**config.mk**
```make
export PLATFORM = asap7
export DESIGN_NAME = mul_sequencer
export DESIGN_NICKNAME = d
export VERILOG_FILES = /design/src/rtl/mul_sequencer.sv
export SDC_FILE = /design/constraint.sdc
export NUM_CORES = 1
export LEC_CHECK = 0
export BUFFER_PORTS_ARGS = -buffer_cell BUFx2_ASAP7_75t_R
export CORE_AREA = 1.2 1.2 5.3 5.5
export CORNER = WC
export CTS_CLUSTER_DIAMETER = 15
export DETAILED_ROUTE_END_ITERATION = 10
export DIE_AREA = 0 0 6.5 6.7
export PLACE_DENSITY = 0.66
export SETUP_SLACK_MARGIN = 5.0
export SYNTH_ARGS = -nofsm -noshare
export SYNTH_HDL_FRONTEND = slang
export SYNTH_SLANG_ARGS = --single-unit
```
**constraint.sdc**
```tcl
# times in ps, capacitances in fF
create_clock -name Clk -period 420 [get_ports Clk]
set_clock_uncertainty 5 [all_clocks]
set_input_delay 0 -clock Clk [delete_from_list [all_inputs] [get_ports Clk]]
set_output_delay 0 -clock Clk [all_outputs]
set_load 5 [all_outputs]
```
**src/rtl/mul_sequencer.sv**
```systemverilog
// Control sequencer for the shift-add multiplier: LOAD, then WIDTH ADD/SHIFT rounds, then a one-cycle DONE.
// Optional two's-complement multiplier support is built in when MUL_SIGNED_EN is defined.
module mul_sequencer #(
  parameter  int unsigned WIDTH = 4,
  localparam int unsigned CNT_W = $clog2(WIDTH + 1)
) (
  input  logic             Clk,
  input  logic             Reset,
  input  logic             Start,
  input  logic             Abort,
  input  logic             M,
`ifdef MUL_SIGNED_EN
  input  logic             Signed,
  output logic             Sub,
  output logic             ShArith,
`endif
  output logic             Load,
  output logic             Ad,
  output logic             Sh,
  output logic             Busy,
  output logic             Done,
  output logic [CNT_W-1:0] Cnt
);

  typedef enum logic [2:0] {IDLE, LOAD, ADD, SHIFT, DONE} state_t;

  state_t           state;
  state_t           state_nx;
  logic [CNT_W-1:0] counter;
  logic [CNT_W-1:0] counter_nx;
  logic             active;

  assign active = (state == LOAD) || (state == ADD) || (state == SHIFT);

  // Next state and next round count; Abort only cancels work that is actually in flight.
  always_comb begin
    state_nx   = state;
    counter_nx = counter;
    case (state)
      IDLE:  if (Start) state_nx = LOAD;
      LOAD: begin
        state_nx   = ADD;
        counter_nx = CNT_W'(WIDTH);
      end
      ADD:   state_nx = SHIFT;
      SHIFT: begin
        counter_nx = counter - CNT_W'(1);
        state_nx   = (counter == CNT_W'(1)) ? DONE : ADD;
      end
      DONE:    state_nx = IDLE;
      default: state_nx = IDLE;
    endcase
    if (Abort && active) begin
      state_nx   = IDLE;
      counter_nx = '0;
    end
  end

  // State, counter and the Moore outputs registered from the next state.
  always_ff @(posedge Clk) begin
    if (Reset) begin
      state   <= IDLE;
      counter <= '0;
      Load    <= 1'b0;
      Sh      <= 1'b0;
      Busy    <= 1'b0;
      Done    <= 1'b0;
    end else begin
      state   <= state_nx;
      counter <= counter_nx;
      Load    <= (state_nx == LOAD);
      Sh      <= (state_nx == SHIFT);
      Busy    <= (state_nx == LOAD) || (state_nx == ADD) || (state_nx == SHIFT);
      Done    <= (state_nx == DONE);
    end
  end

  assign Cnt = counter;

`ifdef MUL_SIGNED_EN
  logic signed_q;
  logic final_sub;

  always_ff @(posedge Clk) begin
    if (Reset) begin
      signed_q <= 1'b0;
      ShArith  <= 1'b0;
    end else begin
      if (state == LOAD) signed_q <= Signed;
      ShArith <= (state_nx == SHIFT) && signed_q;
    end
  end

  // The multiplier MSB carries negative weight, so its round subtracts instead of adding.
  assign final_sub = (state == ADD) && M && signed_q && (counter == CNT_W'(1));
  assign Sub       = final_sub;
  assign Ad        = (state == ADD) && M && !final_sub;
`else
  // Ad depends on the live ACC[0], which only settles after the edge that enters ADD.
  assign Ad = (state == ADD) && M;
`endif

endmodule

```
==> summary.md, run 1 <==
The area growth from synthesis to final layout is 25.32%. The internal reg-to-reg setup slack came out at 116 ps. Reg-to-reg critical path endpoint: Cnt[1]$_SDFFE_PP0P_. Buffers added to address setup during post-CTS repair amount to 0. The number of max-slew violations in the final report came out at 0. The post-synth design cell area is 6.911 µm². The number of max-cap violations was 0; the cell depth of the worst min-delay path was 4. Top cell type's share of synthesized area: 37.97%. Quantity of hold-fixing buffers added after cts: 3. The fraction of final layout cells with drive strength greater than 1 was 48.57%. For this run the aggregate overflow at the end of global routing stands at 0.

Violation count after the first detailed-route iteration: 7. Leading area contributor after synthesis: DFFHQNx1_ASAP7_75t_R. On the worst path, the slowest cell contributes a delay of 123 ps.

The average vias per placed instance came out at 4.830. Share of synthesized cell area in and, or, nand and nor gates: 28.27%. At the worst endpoint, the arrival time is 309 ps.

Across the VDD grid, the largest voltage drop is 1.554 mV. The worst setup path is captured at a primary output. The initialized floorplan defines 15 standard-cell rows. For this configuration, the core starts out at a cell density of 42.14%. The number of global-route vias before repair is 488, and the remaining antenna violation count after routing is 0.

The worst hold path begins at Reset. The run gives 0 as the final setup violation count. The number of port buffers works out to 12. The tools report the final number of hold-violating endpoints as 0. Across every metal layer, demand over resource in global routing totals 4.047%. The run gives 0 as the count of antenna diodes in the layout.

The routed via count was 483; the buffer and inverter count on the worst path was 1. Dividing the detail-routed wire length by the instance count gives 1.230 µm. Dividing total power by cell area gives a power density of 4982 mW/mm². The signal on the critical path passes through AND2x4 -> AND3x1 -> BUFx2. In the routed design, unresolved DRC markers number 0.

The number of H-tree levels was 1. Dominant delay contributor by cell family on the critical path: flip-flops. The worst pin sits at a relative slew slack of 64.57%. The logs give 16.1% for the combinational group share of total power and 10 for the pin count of the biggest net entering global routing. After Yosys synthesis, full adders, half adders and majority gates account for 0% of the synthesized area.

After routing, the total negative slack on setup checks comes to 0 ps. The first global-routing pass estimated 212 µm of wire. STA classifies the critical path startpoint as a register. Setup repair after global routing left no endpoint under its margin. The I/O pin count came out at 13. The number of buffers on the longest clock path was 2. The path class of the tightest hold or removal check is primary input to register. Summing the areas of all compound-gate instances in the mapped netlist gives 18.57% of the synthesized area. Summing the areas of all xor and xnor instances in the mapped netlist gives 0% of the synthesized area. The clock edge transition at the registers on the reported setup and hold paths is 27 ps, and the post-cts resize count is 0.

The final wirelength was 123 µm; the switching share of total power was 25.70%. For the pin with the worst max-slew slack, the measured transition is 113.4 ps. The non-filler instance count after layout was 100; the number of warnings issued by yosys was 1.

After technology mapping, the gate count stands at 55. Routability-driven placement finished with a final weighted congestion of 0.4610. The run gives 76 as the number of nets in the layout. For the worst-skew pair, the clock arrives at the later sink with an insertion delay of 57 ps.

The mean post-synth cell area works out to 0.1257 µm². CTS saw 9 sinks. Chip width: 6.500 µm.

End point of the most critical hold path: Cnt[0]$_SDFFE_PP0P_. The number of different library cells used by synthesis comes to 21. The worst flop-to-flop path startpoint is state[0]$_SDFF_PP0_.

The setup path with the least slack is of type register to primary output. The internal cell power was 0.03196 mW. The analysis attributes to cell leakage a power of 105.7 nW. The number of instances in the placed design came out at 93. On the critical path, the stage with the largest delay is an instance of DFFHQNx1_ASAP7_75t_R. For this run, the register share of the synthesized area comes to 37.97%. Of all nets on the critical path, the largest fanout is 8. The tools report the required time of the critical path as 415 ps. Final critical delay including setup and external delays: 314.3 ps. TritonCTS built the clock tree. The clock tree root buffer cell is BUFx2_ASAP7_75t_R. For this design the total switching power over the nets is 0.01109 mW.

By area, the combinational part of the netlist is dominated by simple AND/OR/NAND/NOR gates. The number of clock buffers added by TritonCTS is 3. The core region is 16.40 µm². The fraction of power consumed by the clock network is 33.0%, and the y dimension of the die is 6.700 µm. The flow ran to the end, and the final reports show no timing, DRC or antenna violations. The floorplan step defined a die boundary enclosing 43.55 µm². The worst reg2reg path depth is 3, and the share of total power in sequential cells is 50.8%. When the netlist entered floorplanning its net count stood at 60. The number of optimization iterations in the first detailed-route pass is 3. Derived from the worst setup path, the maximum achievable clock frequency is 3.181 GHz. Once detailed placement completed, the half-perimeter wirelength came to 95.70 µm. Dividing the final minimum period by the clock period gives 74.84%.

Ranked by total cell area, the synthesized netlist is headed by DFFHQNx1_ASAP7_75t_R (38%), INVx1_ASAP7_75t_R (7.0%), BUFx6f_ASAP7_75t_R (6.3%). Synthesis inferred 9 register bits.
[power groups by stage]
stage / clock [mW] / sequential, mW / combinational (mW)
2_1_floorplan: 0 / 0.0222 / 0.00611
3_3_place_gp: 0 / 0.0226 / 0.00660
3_5_place_dp: 0 / 0.0226 / 0.00659
4_1_cts: 0.0147 / 0.0219 / 0.00701
5_1_grt: 0.0158 / 0.0220 / 0.00735
6_report: 0.0143 / 0.0219 / 0.00697
[worst max-delay path by stage]
| stage | startpoint | end | cells past startpoint |
|---|---|---|---|
| after global routing | state[0]$_SDFF_PP0_ | Ad | 3 |
| final | state[0]$_SDFF_PP0_ | Ad | 3 |
| after global placement | state[0]$_SDFF_PP0_ | Cnt[1]$_SDFFE_PP0P_ | 3 |
| after detailed placement | state[0]$_SDFF_PP0_ | Cnt[1]$_SDFFE_PP0P_ | 3 |
| after floorplan | Cnt[0]$_SDFFE_PP0P_ | Done$_SDFF_PP0_ | 3 |
| after CTS | state[0]$_SDFF_PP0_ | Ad | 3 |
[state kept, by name, summed over array words and instances, names as in the netlist]
signal and count:
Cnt 3, Busy 1, Load 1, state 2, Done 1, Sh 1
[per-layer routing]
| layer | global-route usage [%] | vias up | wire (µm) |
|---|---|---|---|
| M7 | 0 | - | 0 |
| M6 | 0 | 0 | 0 |
| M5 | 2.263 | 0 | 7 |
| M4 | 2.522 | 9 | 11 |
| M3 | 8.155 | 20 | 59 |
| M2 | 6.991 | 241 | 45 |
| M1 | - | 213 | - |
[cell usage in the layout (no fill, tap or decap)]
| cell type | instances |
|---|---|
| OR3x1_ASAP7_75t_R | 1 |
| OA211x2_ASAP7_75t_R | 2 |
| OA21x2_ASAP7_75t_R | 3 |
| AOI21x1_ASAP7_75t_R | 1 |
| NAND2x1_ASAP7_75t_R | 2 |
| OA31x2_ASAP7_75t_R | 2 |
| AND2x2_ASAP7_75t_R | 3 |
| OR5x1_ASAP7_75t_R | 1 |
| BUFx2_ASAP7_75t_R | 19 |
| OR2x2_ASAP7_75t_R | 2 |
| AND4x1_ASAP7_75t_R | 4 |
| AND2x4_ASAP7_75t_R | 1 |
| INVx1_ASAP7_75t_R | 11 |
| AO21x2_ASAP7_75t_R | 1 |
| AND3x1_ASAP7_75t_R | 3 |
| DFFHQNx1_ASAP7_75t_R | 9 |
| INVx2_ASAP7_75t_R | 1 |
| NOR2x1_ASAP7_75t_R | 1 |
| AO21x1_ASAP7_75t_R | 1 |
| AND5x1_ASAP7_75t_R | 2 |
[synthesized netlist by cell type (all sizes together)]
cell type	number
NAND2	2
INV	12
OA211	2
DFFHQN	9
AND3	3
AND4	4
OR2	2
NOR2	1
OA21	3
AND2	4
BUF	4
AO21	2
OR5	1
OA31	2
AOI21	1
AND5	2
OR3	1
[per-stage QoR]
stage	cell area [µm²]	setup slack (ps)	utilization, %	power [mW]	hold slack [ps]
detailed placement	8.150	113.3	49.69	0.02918	44.48
CTS	8.661	104.7	52.80	0.04357	2.227
global placement	8.150	114.4	49.69	0.02920	45.25
floorplan	6.911	107.0	-	0.02831	12.27
global route	8.661	92.26	52.80	0.04515	1.171
finish	8.661	105.7	52.80	0.04315	2.637
[cell type report]
cell class	instances	area (µm²)
clock buffers	4	0.2916
fillers	94	7.742
inverters	12	0.5395
multi-input cells	30	3.237
flip-flops and latches	9	2.624
well taps	30	0.8748
repair buffers	15	1.094
[worst reg2reg max path: cells and delay by family (launching register included)]
family                 cells  stage delay (ps)
AND/OR/NAND/NOR            1               70
buffers and inverters      1               49
AO/OA/AOI/OAI              1               44
flip-flops                 1              122
[kinds of logic (layout without fill, tap and decap cells)]
logic type      after synthesis  after routing
simple gates                 20             20
buf+inv                      16             31
compound gates               10             10
flops                         9              9
No activity file was read; power rests on OpenSTA's default activity.
==> run 2: changes to the inputs <==
==> constraint.sdc (replaced) <==
# times in ps, capacitances in fF
create_clock -name Clk -period 300 [get_ports Clk]
set_clock_uncertainty 5 [all_clocks]
set_input_delay 0 -clock Clk [delete_from_list [all_inputs] [get_ports Clk]]
set_output_delay 0 -clock Clk [all_outputs]
set_load 5 [all_outputs]
==> run 2 against run 1 <==
Die area stayed put. Critical path type is now register to register. Cell area up 9.3%. Total power up 44%. Clock-buffer cell count stayed put. Sequential share of layout area fell by 2.6 points. Register-to-register slack worse by 110 ps.
==> summary.md, run 2 (synthesized netlist as in run 1, its figures left out) <==
The run finished with clean final reports. The I/O pin count is 13 (unchanged). The final wirelength is 124 µm (+0.81%), and the cell depth of the worst min-delay path is 4 (unchanged). The worst stage delay on the critical path is 90 ps (-34 ps), and the post-placement cell area is 8.675 µm² (+6.4%). Internal cell power: 0.04584 mW (+43%).

The number of H-tree levels came out at 1 (unchanged). The final setup violation count was 0 (unchanged). The routed via count came out at 552 (+14%). The kind of path behind the tightest hold check is primary input to register. The flip-flop count of the largest register after layout was 3 (unchanged); the final critical delay including setup and external delays was 291.0 ps. Based on the critical path, the design can be clocked at up to 3.436 GHz. Total power divided by cell area: 6566 mW/mm² (+32%). The remaining antenna violation count after routing came out at 0 (unchanged).

The number of buffers on the longest clock path was 2 (unchanged); the final number of hold-violating endpoints was 0 (unchanged). The chip width works out to 6.500 µm (unchanged). The cell repeated most along the worst path was BUFx3_ASAP7_75t_R. The latest clock arrival within the worst-skew pair came out at 57 ps (about the same). Leaving out fill and tap cells, the most frequent cells in the layout are BUFx2_ASAP7_75t_R (24), DFFHQNx1_ASAP7_75t_R (9), INVx1_ASAP7_75t_R (9). The tools report the reg-to-reg critical path endpoint as Busy$_SDFF_PP0_. The setup path with the least slack is of type register to register.

The number of nets in the layout came out at 85 (+12%). The logs give 98.60 µm (+3.0%) for the HPWL reported at the end of detailed placement and 561 (+15%) for the number of global-route vias before repair. The count of antenna diodes in the layout was 0 (unchanged); the number of port buffers was 12 (unchanged).

Clock edge transition at the registers on the reported setup and hold paths: 30 ps (+3 ps). The starting density of the core came out at 42.14% (unchanged). The tools report the total track usage as 3.932% (-0.12 points).

The worst reg2reg path depth came out at 5 (+2). Maximum ir drop on the vdd rail: 2.054 mV (+32%). Traced cell by cell, the critical path runs through BUFx3 -> BUFx3 -> AND2x4 -> OA211x2 -> AO21x2. Switching share of total power: 26.03% (+0.33 points).

The number of max-slew violations in the final report was 0 (unchanged). Number of core rows: 15 (unchanged). The tools report the combinational group share of total power as 18.6% (+2.5 points). The final sum of negative setup slack was 0 ps (unchanged). The pin count of the biggest net entering global routing came out at 8 (-2). The area growth from synthesis to layout is 36.92%. Number of max-cap violations: 0 (unchanged). The tools report the critical path endpoint category as a register.

The tools report the final global-route overflow total as 0 (unchanged). The violation count after the first detailed-route iteration was 0 (-7). The slew of the pin with the lowest slew margin is 93.97 ps (-19.41 ps).

Cell with the largest stage delay on the worst path: DFFHQNx1_ASAP7_75t_R. The startpoint identified for the worst register-to-register timing path is state[1]$_SDFF_PP0_. The routability-driven placement congestion ratio is 0.4955 (+7.5%). The share of total power in sequential cells is 48.8% (-2.0 points). The total number of clock tree sinks was 9 (unchanged); the y dimension of the die was 6.700 µm (unchanged).

The internal reg-to-reg setup slack came out at 9 ps (-107 ps). Required time of the critical path: 347 ps (-68 ps). The worst setup path is launched from a register.

Setup repair after global routing could not meet its margin everywhere. The average vias per placed instance is 5.064 (+4.8%). The static leakage was 124.4 nW (+18%). The worst min-delay path startpoint is Reset. Dividing the final minimum period by the clock period gives 97.00%.

The core footprint came out at 16.40 µm² (unchanged). For the max-slew headroom at the worst pin, the log shows 70.63% (+6.1 points). Top fanout value on the critical path: 3 (-5).

TritonCTS built the clock tree. The run gives 92 (-2.1%) as the count of filler cells inserted in the layout. The end point of the most critical hold path was Cnt[0]$_SDFFE_PP0P_. Worst path arrival time: 338 ps (+29 ps).

CTS placed an instance of BUFx2_ASAP7_75t_R at the clock tree root. The tools report the wire length of the first global-routing pass as 220 µm (+3.8%). The non-filler instance count after layout came out at 109 (+9.0%). The number of CTS-inserted buffers is 3 (unchanged), and the fraction of final layout cells with drive strength greater than 1 is 56.96% (+8.4 points). Power spent charging and discharging nets: 0.01617 mW (+46%).

The number of instances in the placed design is 100 (+7.5%), and the number of DRC violations after detailed routing is 0 (unchanged). For the sum of internal, switching and leakage power, the log shows 0.06213 mW (+44%). The fraction of power consumed by the clock network was 32.7% (-0.3 points). For the number of optimization iterations in the first detailed-route pass, the log shows 1 (-2). For the post-route cell area, the log shows 9.462 µm² (+9.3%). The library cell used most frequently in the layout, excluding fill and tap cells, is BUFx2_ASAP7_75t_R.

The area enclosed by the die boundary was 43.55 µm² (unchanged); the routed wirelength normalized by instance count was 1.138 µm (-7.5%).
## run 2: final cells by class
| type | instances | area, µm² | area share, % |
|---|---|---|---|
| tap | 30 | 0.8748 | 9.245 |
| clock buffer | 4 | 0.2916 | 3.082 |
| multi-input combinational | 30 | 3.295 | 34.82 |
| sequential | 9 | 2.624 | 27.73 |
| inverter | 12 | 0.5686 | 6.009 |
| timing repair buffer | 24 | 1.808 | 19.11 |
## run 2: worst max-delay path by stage
stage | from | to | slack [ps] | cells past startpoint
after CTS | state[1]$_SDFF_PP0_ | Busy$_SDFF_PP0_ | 10 | 5
after floorplan | Cnt[0]$_SDFFE_PP0P_ | Done$_SDFF_PP0_ | 9 | 3
final | state[1]$_SDFF_PP0_ | Busy$_SDFF_PP0_ | 9 | 5
after detailed placement | state[0]$_SDFF_PP0_ | Busy$_SDFF_PP0_ | 19 | 3
after global placement | Cnt[0]$_SDFFE_PP0P_ | Done$_SDFF_PP0_ | 23 | 3
after global routing | state[1]$_SDFF_PP0_ | Busy$_SDFF_PP0_ | 2 | 5
## run 2: metrics by stage
step | worst slack, ps | utilization (%) | hold slack, ps
2_1_floorplan | 9.127 | - | 12.27
3_3_place_gp | 23.19 | 52.89 | 43.48
3_5_place_dp | 18.83 | 52.89 | 43.84
4_1_cts | 9.698 | 57.07 | 1.209
5_1_grt | 1.521 | 57.69 | 1.882
6_report | 8.987 | 57.69 | 2.945
## run 2: worst max-delay path: cells and delay by family (launching register included)
kind	cells	cell delay, ps
buf+inv	2	71
simple gates	1	30
flops	1	90
compound gates	2	90
## run 2: power by group through the flow
| stage | registers, mW | clock network (mW) | logic (mW) |
|---|---|---|---|
| 2_1_floorplan | 0.0311 | 0 | 0.00852 |
| 3_3_place_gp | 0.0313 | 0 | 0.0105 |
| 3_5_place_dp | 0.0313 | 0 | 0.0105 |
| 4_1_cts | 0.0303 | 0.0205 | 0.0113 |
| 5_1_grt | 0.0304 | 0.0217 | 0.0121 |
| 6_report | 0.0303 | 0.0203 | 0.0115 |
## run 2: repair_timing
action / CTS / global route
setup endpoints to repair: 1 / 2
setup buffers: 2 / 0
hold buffers: 3 / 0
resized for setup: 0 / 4
hold endpoints to repair: 4 / 0
## run 2: per-layer routing
layer / wire length (µm) / global-route usage [%]
M4: 10 / 1.455
M7: 0 / 0
M3: 59 / 8.155
M5: 7 / 2.263
M2: 46 / 7.369
M6: 0 / 0
==> run 3: changes to the inputs <==
--- a/config.mk
+++ b/config.mk
@@ -5,13 +5,14 @@
 export SDC_FILE = /design/constraint.sdc
 export NUM_CORES = 1
 export LEC_CHECK = 0
+export ABC_AREA = 1
 export BUFFER_PORTS_ARGS = -buffer_cell BUFx2_ASAP7_75t_R
-export CORE_AREA = 1.2 1.2 5.3 5.5
+export CORE_AREA = 1 1 5.1 5.3
 export CORNER = WC
 export CTS_CLUSTER_DIAMETER = 15
 export DETAILED_ROUTE_END_ITERATION = 10
-export DIE_AREA = 0 0 6.5 6.7
-export PLACE_DENSITY = 0.66
+export DIE_AREA = 0 0 6.1 6.3
+export PLACE_DENSITY = 0.73
 export SETUP_SLACK_MARGIN = 5.0
 export SYNTH_ARGS = -nofsm -noshare
 export SYNTH_HDL_FRONTEND = slang
==> run 3 against run 2 <==
First-iteration DRC count is 29 higher. Largest power group unchanged. Largest cell class unchanged. Area after synthesis increased by 14%. Cell area rose by 8.3%. Via count fell by 12%. Sequential power is 1% higher. Cell count decreased by 2.8%. Critical path depth did not move. Clock-buffer cell count did not move. Synthesized cell count increased by 1.8%. Total power rose by 6.2%.
==> summary.md, run 3 <==
The sequential share of the synthesized area was 33.33% (-4.6 points); the pin count of the biggest net entering global routing was 10 (+2). The ratio of final minimum period to clock period is 95.81% (-1.2 points), and the number of CTS-inserted buffers is 3 (unchanged). The average vias per placed instance is 4.604 (-9.1%). By area, the combinational part of the netlist is dominated by simple AND/OR/NAND/NOR gates.

The routed wirelength normalized by instance count is 1.009 µm (-11%). The largest total area in the synthesized netlist belongs to DFFHQNx1_ASAP7_75t_R. Number of nets in the layout: 82 (-3.5%).

The run finished with clean final reports. The tools report the number of max-cap violations as 0 (unchanged). Final critical delay including setup and external delays: 287.4 ps (-3.584 ps). The required time of the critical path came out at 331 ps (-16 ps).

Total number of clock tree sinks: 9 (unchanged). The post-synth design cell area came out at 7.873 µm² (+14%). The tree is rooted in a BUFx2_ASAP7_75t_R. The final sum of negative setup slack is 0 ps (unchanged).

The slew of the pin with the lowest slew margin came out at 66.49 ps (-27.48 ps). Setup repair after global routing left no endpoint under its margin. The prevailing post-synth register cell is DFFHQNx1_ASAP7_75t_R.

For the max-slew headroom at the worst pin, the log shows 79.22% (+8.6 points). The tools report the number of global-route vias before repair as 491 (-12%). The worst hold path begins at Reset.

The starting density of the core came out at 48.00% (+5.9 points). The number of core rows is 15 (unchanged), and the number of port buffers is 12 (unchanged). TritonCTS built the clock tree.

Sorting the synthesized cells by how often they occur yields DFFHQNx1_ASAP7_75t_R (9), INVx1_ASAP7_75t_R (8), AOI21x1_ASAP7_75t_R (5), NAND2x2_ASAP7_75t_R (5), NAND2x1_ASAP7_75t_R (4). The top cell type's share of synthesized area works out to 33.33% (-4.6 points). The maximum ir drop on the vdd rail was 2.360 mV (+15%). The clock edge transition at the registers on the reported setup and hold paths is 27 ps (-2 ps), and the core footprint is 16.40 µm² (unchanged).

The routability-driven placement congestion ratio was 0.4574 (-7.7%); the routed via count was 488 (-12%). Total track usage: 3.986% (+0.055 points). Kind of path behind the tightest hold check: primary input to register. The HPWL reported at the end of detailed placement was 88.60 µm (-10%). Cell with the most instances after synthesis: DFFHQNx1_ASAP7_75t_R. Kind of critical path: register to register.

The library cells used most frequently in the layout, excluding fill and tap cells, are BUFx2_ASAP7_75t_R (19), DFFHQNx1_ASAP7_75t_R (8), INVx1_ASAP7_75t_R (7). The run gives 0 (unchanged) as the final number of hold-violating endpoints. The fraction of synthesis flops using an asynchronous set or reset pin is 0% (unchanged), and the fraction of final layout cells with drive strength greater than 1 is 53.95% (-3.0 points).

The I/O pin count is 13 (unchanged). The chip width is 6.100 µm (-6.2%). Sorting the synthesized cells by area gives the leading types as DFFHQNx1_ASAP7_75t_R (33%), NAND2x2_ASAP7_75t_R (9.3%), AOI21x1_ASAP7_75t_R (7.4%). The y dimension of the die was 6.300 µm (-6.0%).

The tools report the sum of internal, switching and leakage power as 0.06600 mW (+6.2%). The tools report the number of buffers on the longest clock path as 2 (unchanged). The library cell used most frequently in the layout, excluding fill and tap cells, is BUFx2_ASAP7_75t_R. The tools report the number of max-slew violations in the final report as 0 (unchanged). Launch point of the critical path: state[1]$_SDFF_PP0_. The violation count after the first detailed-route iteration is 29 (+29).

The tools report the latest clock arrival within the worst-skew pair as 57 ps (about the same). Relative to the synthesized area, the layout overhead comes to 30.19%. Register bit total from synthesis: 9 (unchanged). The number of nets produced by synthesis came out at 61 (+1.7%). Critical path endpoint category: a register. The final wirelength is 107 µm (-14%), and the number of DRC violations after detailed routing is 0 (unchanged). Static leakage: 127.2 nW (+2.2%). The share of synthesized cell area in full adder, half adder and majority cells is 0% (unchanged), and the share of synthesized cell area in and, or, nand and nor gates is 45.00% (+17 points). The number of unique standard cell types used by synthesis was 21 (unchanged); the number of H-tree levels was 1 (unchanged).

The final global-route overflow total is 0 (unchanged). The tools report the final setup violation count as 0 (unchanged). STA classifies the critical path startpoint as a register. Number of optimization iterations in the first detailed-route pass: 2 (+1).

The flip-flop count of the largest register after layout works out to 3 (unchanged). Fraction of synthesized cell area in xor and xnor cells: 0% (unchanged). The number of warnings issued by yosys is 1 (unchanged), and the mean post-synth cell area is 0.1406 µm² (+12%). For the remaining antenna violation count after routing, the log shows 0 (unchanged).

In this run the critical register-to-register path is launched from state[1]$_SDFF_PP0_. The run gives 319 ps (-19 ps) as the worst path arrival time. The compound-cell area share of the yosys netlist came out at 10.00% (-8.6 points). The total power divided by cell area was 6439 mW/mm² (-1.9%). The count of antenna diodes in the layout was 0 (unchanged); the top fanout value on the critical path was 4 (+1). The area enclosed by the die boundary is 38.43 µm² (-12%). The upper clock frequency limit was 3.479 GHz (+1.2%). Gate count of the mapped netlist: 56 (+1.8%).

The run gives 192 µm (-13%) as the wire length of the first global-routing pass.
run 3: metal layers:
layer	GRT usage (%)	wire (µm)	part of all wire (%)
M7	0	0	0
M6	0	0	0
M5	2.612	4	3.7
M4	1.376	8	7.5
M3	7.486	53	50
M2	8.136	40	37
run 3: worst max-delay path, cell delays in order (launching register included):
cell and delay, ps:
DFFHQNx2_ASAP7_75t_R 105, BUFx2_ASAP7_75t_R 44, NAND2x2_ASAP7_75t_R 24, AND3x4_ASAP7_75t_R 44
NAND2x2_ASAP7_75t_R 22, NAND2x2_ASAP7_75t_R 22
run 3: final cells by class:
type	count	area, µm²
Fill cell	95	6.153
Multi-Input combinational cell	33	4.330
Sequential cell	9	2.639
Timing Repair Buffer	18	1.473
Tap cell	30	0.8748
Inverter	12	0.6415
Clock buffer	4	0.2916
run 3: where the power goes:
part           internal, mW  leakage [nW]  switching, mW  total (mW)
clock network        0.0105          3.77        0.00933      0.0198
logic               0.00610          99.0        0.00929      0.0155
registers            0.0299          24.4       0.000807      0.0307
run 3: worst paths after layout:
path                         endpoint  slack (ps)  cells after the start
setup / recovery      Busy$_SDFF_PP0_          13                      5
hold / removal    Cnt[0]$_SDFFE_PP0P_           7                      4
setup reg to reg      Busy$_SDFF_PP0_          13                      5
hold reg to reg   Cnt[1]$_SDFFE_PP0P_         104                      2
run 3: logic make-up (layout without fill, tap and decap cells):
family	count (synthesis)	after routing
simple gates	26	26
buf+inv	14	34
compound gates	7	7
flops	9	9
run 3: what timing repair did:
action,in CTS,in global routing
setup buffers,2,0
hold buffers,2,0
cloned,0,0
endpoints found under the hold margin,1,0
setup endpoints to repair,1,1
resized for setup,2,1
run 3: through the flow:
step / instance area [µm²] / std cells / setup slack [ps] / hold WS (ps) / util, %
6_report: 10.25 / 106 / 12.57 / 6.648 / 62.49
5_1_grt: 10.25 / 106 / 5.831 / 9.671 / 62.49
4_1_cts: 10.24 / 106 / 13.16 / 6.398 / 62.40
3_5_place_dp: 9.623 / 98 / 11.84 / 43.31 / 58.67
3_3_place_gp: 9.623 / 98 / 16.38 / 42.86 / 58.67
2_1_floorplan: 7.873 / 56 / 21.73 / 12.14 / -
